**config.mk**
```make
export PLATFORM = ihp-sg13g2
export DESIGN_NAME = mul64_ap_resp
export DESIGN_NICKNAME = d
export VERILOG_FILES = /design/src/rtl/mul64_ap_resp.sv
export SDC_FILE = /design/constraint.sdc
export NUM_CORES = 1
export LEC_CHECK = 0
export BUFFER_PORTS_ARGS = -buffer_cell sg13g2_buf_2
export CORE_AREA = 22 22 245 248
export CTS_BUF_LIST = sg13g2_buf_8
export CTS_CLUSTER_SIZE = 7
export DETAILED_ROUTE_END_ITERATION = 10
export DIE_AREA = 0 0 267 270
export HOLD_SLACK_MARGIN = 0.1
export PLACE_DENSITY_LB_ADDON = 0.12
export SLEW_MARGIN = 5
export SYNTH_ARGS = -nofsm -noshare
export SYNTH_HDL_FRONTEND = slang
export SYNTH_SLANG_ARGS = --single-unit
```
**constraint.sdc**
```tcl
create_clock -name ap_clk -period 3.53 [get_ports ap_clk]
set_clock_uncertainty 0.2 [all_clocks]
set_input_delay 1.059 -clock ap_clk [delete_from_list [all_inputs] [get_ports ap_clk]]
set_output_delay 1.059 -clock ap_clk [all_outputs]
set_load 0.005 [all_outputs]
```
**src/rtl/mul64_ap_resp.sv**
```systemverilog
// ap_ctrl_hs responder: 64x64 -> low 64-bit unsigned multiply, one radix-2 shift-add step per cycle.
// Key-gated lock transitions are dormant when working_key is all zeros.
module mul64_ap_resp #(
    parameter int ITERS = 64
) (
    input  logic        ap_clk,
    input  logic        ap_rst_n,
    input  logic        ap_start,
    output logic        ap_done,
    output logic        ap_idle,
    output logic        ap_ready,
    input  logic [63:0] a,
    input  logic [63:0] b,
    output logic [63:0] ap_return,
    input  logic [63:0] working_key
);

    // state | meaning
    // IDLE  | waiting for ap_start, operands sampled on acceptance
    // CALC  | one shift-add iteration per cycle, ITERS cycles
    // DONE  | one-cycle ap_done/ap_ready, result already on ap_return
    // HOLD  | lock trap, left only through reset
    typedef enum logic [3:0] {
        IDLE = 4'b0001,
        CALC = 4'b0010,
        DONE = 4'b0100,
        HOLD = 4'b1000
    } state_t;

    state_t      r_state;
    logic [63:0] r_acc;
    logic [63:0] r_a_sh;
    logic [63:0] r_b_sh;
    logic [6:0]  r_cnt;
    logic [63:0] r_ret;

    logic        w_lock_skip_calc;
    logic        w_lock_skip_add;
    logic        w_lock_hold;
    logic        w_add;
    logic [63:0] w_acc_nxt;
    logic        w_last;
    logic        w_unused_key;

    assign w_unused_key     = ^working_key[63:3];
    assign w_lock_skip_calc = working_key[0] & (a[1:0] == 2'b11);
    assign w_lock_skip_add  = working_key[1] & (r_b_sh[3:2] == 2'b11);
    assign w_add            = r_b_sh[0] & ~w_lock_skip_add;
    assign w_acc_nxt        = w_add ? (r_acc + r_a_sh) : r_acc;
    assign w_lock_hold      = working_key[2] & (w_acc_nxt[5:4] == 2'b11);
    assign w_last           = (r_cnt == 7'(ITERS - 1));

    assign ap_done   = (r_state == DONE);
    assign ap_ready  = (r_state == DONE);
    assign ap_idle   = (r_state == IDLE) & ~ap_start;
    assign ap_return = r_ret;

    always_ff @(posedge ap_clk) begin
        if (!ap_rst_n) begin
            r_state <= IDLE;
            r_acc   <= '0;
            r_a_sh  <= '0;
            r_b_sh  <= '0;
            r_cnt   <= '0;
            r_ret   <= '0;
        end else begin
            case (r_state)
                IDLE: begin
                    if (ap_start) begin
                        r_a_sh <= a;
                        r_b_sh <= b;
                        r_acc  <= '0;
                        r_cnt  <= '0;
                        if (w_lock_skip_calc) begin
                            r_ret   <= '0;
                            r_state <= DONE;
                        end else begin
                            r_state <= CALC;
                        end
                    end
                end
                CALC: begin
                    r_acc  <= w_acc_nxt;
                    r_a_sh <= r_a_sh << 1;
                    r_b_sh <= r_b_sh >> 1;
                    r_cnt  <= r_cnt + 7'd1;
                    if (w_last) begin
                        // HOLD clears the result so every output reads low in the trap
                        if (w_lock_hold) begin
                            r_ret   <= '0;
                            r_state <= HOLD;
                        end else begin
                            r_ret   <= w_acc_nxt;
                            r_state <= DONE;
                        end
                    end
                end
                DONE: begin
                    r_state <= IDLE;
                end
                HOLD: begin
                    r_state <= HOLD;
                end
                default: begin
                    r_state <= IDLE;
                end
            endcase
        end
    end

endmodule

```
==> results of run 1 <==
==> critical path, cell delays in order (launching register included) <==
cell and delay (ps):
dfrbpq_1 210, buf_1 180, xnor2_1 110, nor4_2 180, nand3b_1 200, nor4_2 170, o21ai_1 210, a21oi_2 140
or4_1 170, nand3_1 150, a21o_2 200, o21ai_1 110, xor2_1 160, nand2_2 80, xor2_1 130, o21ai_1 100
==> where the power goes <==
part / internal [uW] / total (uW) / switching [uW]
logic: 213 / 631 / 417
clock network: 1030 / 1830 / 799
registers: 4260 / 4350 / 89.6
total: 5490 / 6800 / 1310
==> state kept, by name, indices dropped and copies added, names as in the netlist <==
signal	flops
r_a_sh	64
r_acc	64
r_b_sh	64
r_state	4
ap_return	64
r_cnt	7
==> cell usage after synthesis, types with 2 or more instances <==
master    instances  area, um2
nor2_1          220       1600
inv_1            47        256
or4_1             4       58.1
mux2_1            6        109
nand3b_1         10        127
and2_1           52        472
a21oi_1         224       2030
nor3_2            3       49.0
and3_1            6       76.2
nand2_2           5       54.4
buf_8            18        425
xor2_1           42        610
a221oi_1         22        319
buf_1           163       1180
nand4_1          14        152
nor4_2           10        218
buf_4            42        610
a21o_1           24        305
buf_2            55        499
a21oi_2           5       72.6
a22oi_1         171       1860
nand2b_1         25        227
xnor2_1         107       1550
inv_2             2       14.5
nand2_1         316       2290
buf_16            2       90.7
nand2b_2          2       29.0
and4_1            2       29.0
nor4_1           16        174
or2_1            24        218
dfrbpq_1        267      13100
o21ai_1         162       1470
nor2b_1          15        136
nand3_1          34        308
or3_1             5       63.5
nor2_2            7       76.2
nor3_1           45        408
==> through the flow <==
stage | instances | area (um2) | hold WS (ps) | utilization | worst slack (ps)
6_report | 2604 | 35000 | 93.9 | 0.704 | 686
5_1_grt | 2604 | 35000 | 112 | 0.704 | 394
4_1_cts | 2604 | 35000 | 100 | 0.704 | 693
3_5_place_dp | 2533 | 33500 | 66.6 | 0.674 | 456
3_3_place_gp | 2533 | 33500 | 63.1 | 0.674 | 508
2_1_floorplan | 2444 | 33200 | 52.9 | - | 1000
==> logic make-up after synthesis <==
logic type	synth area share
DFF	0.418
AOI/OAI and AO/OA	0.194
and+or+nand+nor	0.217
other	0.000232
muxes	0.00348
buffers and inverters	0.0983
xor gates and xnor gates	0.0691
==> layout by cell type, fill, tap and decap left out, types with 2 or more instances in the layout <==
master,n
a21o_1,24
a21oi_1,224
a21oi_2,5
a221oi_1,22
a22oi_1,171
and2_1,52
and3_1,6
and4_1,2
buf_1,166
buf_2,203
buf_8,49
dfrbpq_1,267
dlygate4sd3_1,20
inv_1,48
inv_2,2
mux2_1,6
nand2_1,316
nand2_2,5
nand2b_1,25
nand2b_2,2
nand3_1,34
nand3b_1,10
nand4_1,14
nor2_1,220
nor2_2,7
nor2b_1,15
nor3_1,45
nor3_2,3
nor4_1,16
nor4_2,10
o21ai_1,162
or2_1,24
or3_1,5
or4_1,4
tiehi,267
xnor2_1,107
xor2_1,42
==> area by class of cell <==
| cell class | instances | area (um2) |
|---|---|---|
| clock buffers | 49 | 1160 |
| clock inverters | 2 | 16.3 |
| fillers | 2492 | 14700 |
| inverters | 49 | 270 |
| multi-input cells | 1581 | 15100 |
| flip-flops and latches | 267 | 13100 |
| tie cells | 267 | 1940 |
| repair buffers | 389 | 3370 |
==> worst paths after layout <==
check	endpoint	slack [ps]
worst min-delay path	ap_return[35]$_SDFFE_PN0P_	90
worst min register to register	ap_return[35]$_SDFFE_PN0P_	90
worst max register to register	ap_return[62]$_SDFFE_PN0P_	690
worst max-delay path	ap_return[62]$_SDFFE_PN0P_	690
==> routing by layer <==
| metal | vias up | track usage | part of all wire |
|---|---|---|---|
| Metal5 | - | 0 | 0.00014 |
| Metal4 | 2 | 0.00374 | 0.042 |
| Metal3 | 432 | 0.173 | 0.42 |
| Metal2 | 7207 | 0.305 | 0.54 |
| Metal1 | 8158 | - | - |
==> repair_timing <==
action / 4_1_cts / 5_1_grt
resized for setup: 0 / 0
endpoints found under the hold margin: 20 / 0
hold buffers: 20 / 0
==> impl_metrics.json, run 1 <==
{
  "cp-start-kind": "register",
  "die_h_um": 270,
  "clk_pin_slew_worst_paths_ps": 30,
  "clockRootBuffer": "buf_8",
  "design.core.area_um2": 49700,
  "final_nets": 2798,
  "whs_path_depth": 2,
  "cts_buffers": 48,
  "netlist_area_um2": 31300,
  "cts_tree": "done",
  "yosysSeqAreaShare": 0.418,
  "vias": 15800,
  "cp.required_ps": 3480,
  "io-pin-count": 262,
  "cts_setup_buffers": 0,
  "end_kind": "register",
  "hold_viol": 0,
  "maxCapViolations": 0,
  "clk_latency_ps": 290,
  "grt_pass1_wl_mm": 102,
  "grt_usage": 0.116,
  "synthCells": 2178,
  "rsz0062_at_grt": "no",
  "crit_start": "r_a_sh[25]$_SDFFE_PN0P_",
  "drv_fanout": 0,
  "drive_above_1_share": 0.111,
  "path_max_fanout": 7,
  "min_from": "ap_return[35]$_SDFFE_PN0P_",
  "ys_seq_elements": 267,
  "finalSetupViolCount": 0,
  "viasPerCell": 6.07,
  "antenna_found_initial": 0,
  "min_period_ps": 2840,
  "num_tap_cells": 0,
  "hp-class": "register to register",
  "metal4WireLength_mm": 2.79,
  "setup_tns_ps": 0,
  "synth_cell_types": 41,
  "grt_max_degree": 9,
  "grt_pass1_vias": 15400,
  "fin_crit_sh": 0.806,
  "outcome": "complete, no violations",
  "leakage_uw": 1.07,
  "cp_data_arrival_time_ps": 2790,
  "syn_area_per_cell_um2": 14.4,
  "portBuffers": 200,
  "relSlewSlack": 0.812,
  "gp_congestion": 0.543,
  "cts-htree-levels": 3,
  "power.density_nw_per_um2": 195,
  "wl_metal3_mm": 27.3,
  "grt-ovfl-total": 0,
  "fp.dieW_um": 267,
  "wl_per_cell_um": 25.2,
  "slew_violations": 0,
  "ys_warn_count": 1,
  "drc": 0,
  "postRouteAntennaNets": 0,
  "dieArea_um2": 72100,
  "synth_ff_type": "dfrbpq_1",
  "ff2ff_path_depth": 15,
  "row_count": 59,
  "n_antenna_cell": 0,
  "finalPower_uw": 6800,
  "fmax_ghz": 0.352,
  "worst_slew_pin_slew_ps": 470,
  "wl_mm": 65.7,
  "area_growth_pct": 11.7,
  "irDropWorstVdd_mv": 4.44,
  "start_util": 0.630,
  "cts_buffer_depth": 3,
  "cts.sinks": 267,
  "rr_startpoint": "r_a_sh[25]$_SDFFE_PN0P_",
  "drt_iter0_drc": 1019,
  "path_class": "register to register",
  "wl_metal2_mm": 35.6,
  "dr.pass1.iters": 5,
  "hpwl_mm": 52.1
}
Power figures use the tool's default switching activity.
==> run 2, diff against run 1 <==
- CORE_AREA: 22 22 245 248 -> 22 22 264 267
- DIE_AREA: 0 0 267 270 -> 0 0 286 289
- clock period: 3.53 -> 2.35 ns (I/O delays scaled with it)
==> impl_metrics.json, run 2 (synthesis gave the netlist of run 1 again) <==
{
  "comb_power_share": 0.113,
  "fin_crit_sh": 1.14,
  "clk_latency_ps": 300,
  "wl_per_cell_um": 24.1,
  "row_count": 64,
  "fmax_ghz": 0.375,
  "rsz0062_at_grt": "yes",
  "intPower_uw": 8380,
  "design.core.area_um2": 58500,
  "n_antenna_cell": 0,
  "finalPower_uw": 10400,
  "dr.pass1.iters": 5,
  "clk_pin_slew_worst_paths_ps": 30,
  "num_tap_cells": 0,
  "wl_metal2_mm": 39.4,
  "r2r_slack_ps": -320,
  "cts_buffer_depth": 3,
  "cts-htree-levels": 3,
  "cts_tree": "done",
  "path_class": "register to register",
  "grt_pass1_wl_mm": 111,
  "cpMostUsedCell": "o21ai_1",
  "worst_slew_pin_slew_ps": 358,
  "clkPwrFrac": 0.263,
  "failed_checks": "setup timing",
  "end_kind": "register",
  "hold_slack_ps": 96.1,
  "cts_buffers": 48,
  "fill_cells": 3062,
  "fp.dieW_um": 286,
  "final_common_cell": "buf_1",
  "io-pin-count": 262,
  "portBuffers": 200,
  "design_area_um2": 39400,
  "cp.required_ps": 2310,
  "dieArea_um2": 82700,
  "cp-start-kind": "register",
  "cp_data_arrival_time_ps": 2630,
  "antenna_found_initial": 0,
  "start_util": 0.535,
  "final_nets": 3233,
  "maxCapViolations": 0,
  "p_switching_uw": 2040,
  "slew_violations": 0,
  "drt_iter0_drc": 950,
  "path_cells": "xnor2_1, nor4_2, nand3b_1, nor4_2, o21ai_1, a21oi_2, or4_1, nand3_1, o21ai_1, a21oi_2, o21ai_1, a22oi_1, buf_1, xnor2_1, or3_1, o21ai_1",
  "grt_usage": 0.111,
  "path_max_fanout": 3,
  "clockRootBuffer": "buf_8",
  "hp-class": "register to register",
  "gp_congestion": 0.531,
  "crit_slowest_cell": "nor4_2",
  "mostFrequentLayoutCells": "buf_1, nand2_1, buf_2",
  "die_h_um": 289,
  "wl_mm": 73.1,
  "grt_pass1_vias": 17000,
  "grt-ovfl-total": 0,
  "outcome": "complete, but fails checks",
  "finalSetupViolCount": 79,
  "postRouteAntennaNets": 0,
  "cts.sinks": 267,
  "hpwl_mm": 57.2,
  "setup_ws_ps": -318,
  "grt_max_degree": 9,
  "swShare": 0.195,
  "irDropWorstVdd_mv": 9.84,
  "power.density_nw_per_um2": 264,
  "min_period_ps": 2670,
  "wl_metal3_mm": 30.9,
  "drc": 0,
  "leakage_uw": 1.38,
  "drv_fanout": 0,
  "placed_cell_area_um2": 36200,
  "hold_viol": 0,
  "slowest_delay_ps": 220,
  "area_growth_pct": 25.9,
  "vias": 17300,
  "relSlewSlack": 0.857,
  "metal4WireLength_mm": 2.76,
  "viasPerCell": 5.70,
  "seqPwrFrac": 0.624,
  "drive_above_1_share": 0.175
}
## run 2: cell count changes in the layout (fill, tap and decap cells not counted), moves of 23 or more
cell      previous run  this run
a21oi_2              5        41
nor2_1             220       176
nor2_2               7        51
buf_1              166       502
buf_8               49        72
buf_2              203       270
a21oi_1            224       188
dfrbpq_2             0        23
dfrbpq_1           267       244
## run 2: critical path, delay by kind of cell, from the launching register on
kind / cells / cell delay, ps
XOR/XNOR: 2 / 210
buffers and inverters: 1 / 100
AO/OA/AOI/OAI: 7 / 750
AND/OR/NAND/NOR: 6 / 1090
flip-flops: 1 / 200
## run 2: timing repair
action,4_1_cts,5_1_grt
hold buffers,24,0
setup endpoints to repair,96,114
pin swaps,73,144
gates resized for setup,66,162
endpoints found under the hold margin,24,0
setup buffers,58,53
## run 2: power by group through the flow
stage / logic [uW] / registers, uW / clock network (uW)
CTS: 1100 / 6500 / 2780
finish: 1180 / 6500 / 2740
global placement: 1060 / 6550 / 0
detailed placement: 1080 / 6550 / 0
floorplan: 769 / 6480 / 0
global route: 1300 / 6510 / 2940
## run 2: routing by layer
metal / GRT usage / vias up / share of wire
Metal3: 0.174 / 469 / 0.42
Metal2: 0.282 / 7823 / 0.54
Metal1: - / 9037 / -
Metal5: 0 / - / 0.00016
Metal4: 0.000983 / 2 / 0.038
## run 2: cell type report
type / count / area [um2] / area share
clock buffers: 49 / 1160 / 0.0293
flip-flops and latches: 267 / 13100 / 0.333
inverters: 49 / 278 / 0.00704
clock inverters: 2 / 16.3 / 0.000414
repair buffers: 824 / 7190 / 0.182
tie cells: 267 / 1940 / 0.0492
multi-input cells: 1581 / 15700 / 0.399
## run 2: worst paths after layout
| path | startpoint | endpoint | cells past startpoint |
|---|---|---|---|
| worst max-delay path | r_acc[26]$_SDFFE_PN0P_ | ap_return[61]$_SDFFE_PN0P_ | 16 |
| worst min-delay path | ap_return[63]$_SDFFE_PN0P_ | ap_return[63]$_SDFFE_PN0P_ | 2 |
| worst max register to register | r_acc[26]$_SDFFE_PN0P_ | ap_return[61]$_SDFFE_PN0P_ | 16 |
| worst min register to register | ap_return[63]$_SDFFE_PN0P_ | ap_return[63]$_SDFFE_PN0P_ | 2 |
## run 2: metrics by stage
step	utilization	TNS, ps	std cells	worst slack [ps]
2_1_floorplan	-	-176	2444	-58.0
3_3_place_gp	0.618	-6600	2881	-283
3_5_place_dp	0.618	-11030	2881	-354
4_1_cts	0.656	-6880	3009	-253
5_1_grt	0.673	-24130	3039	-472
6_report	0.673	-9140	3039	-318
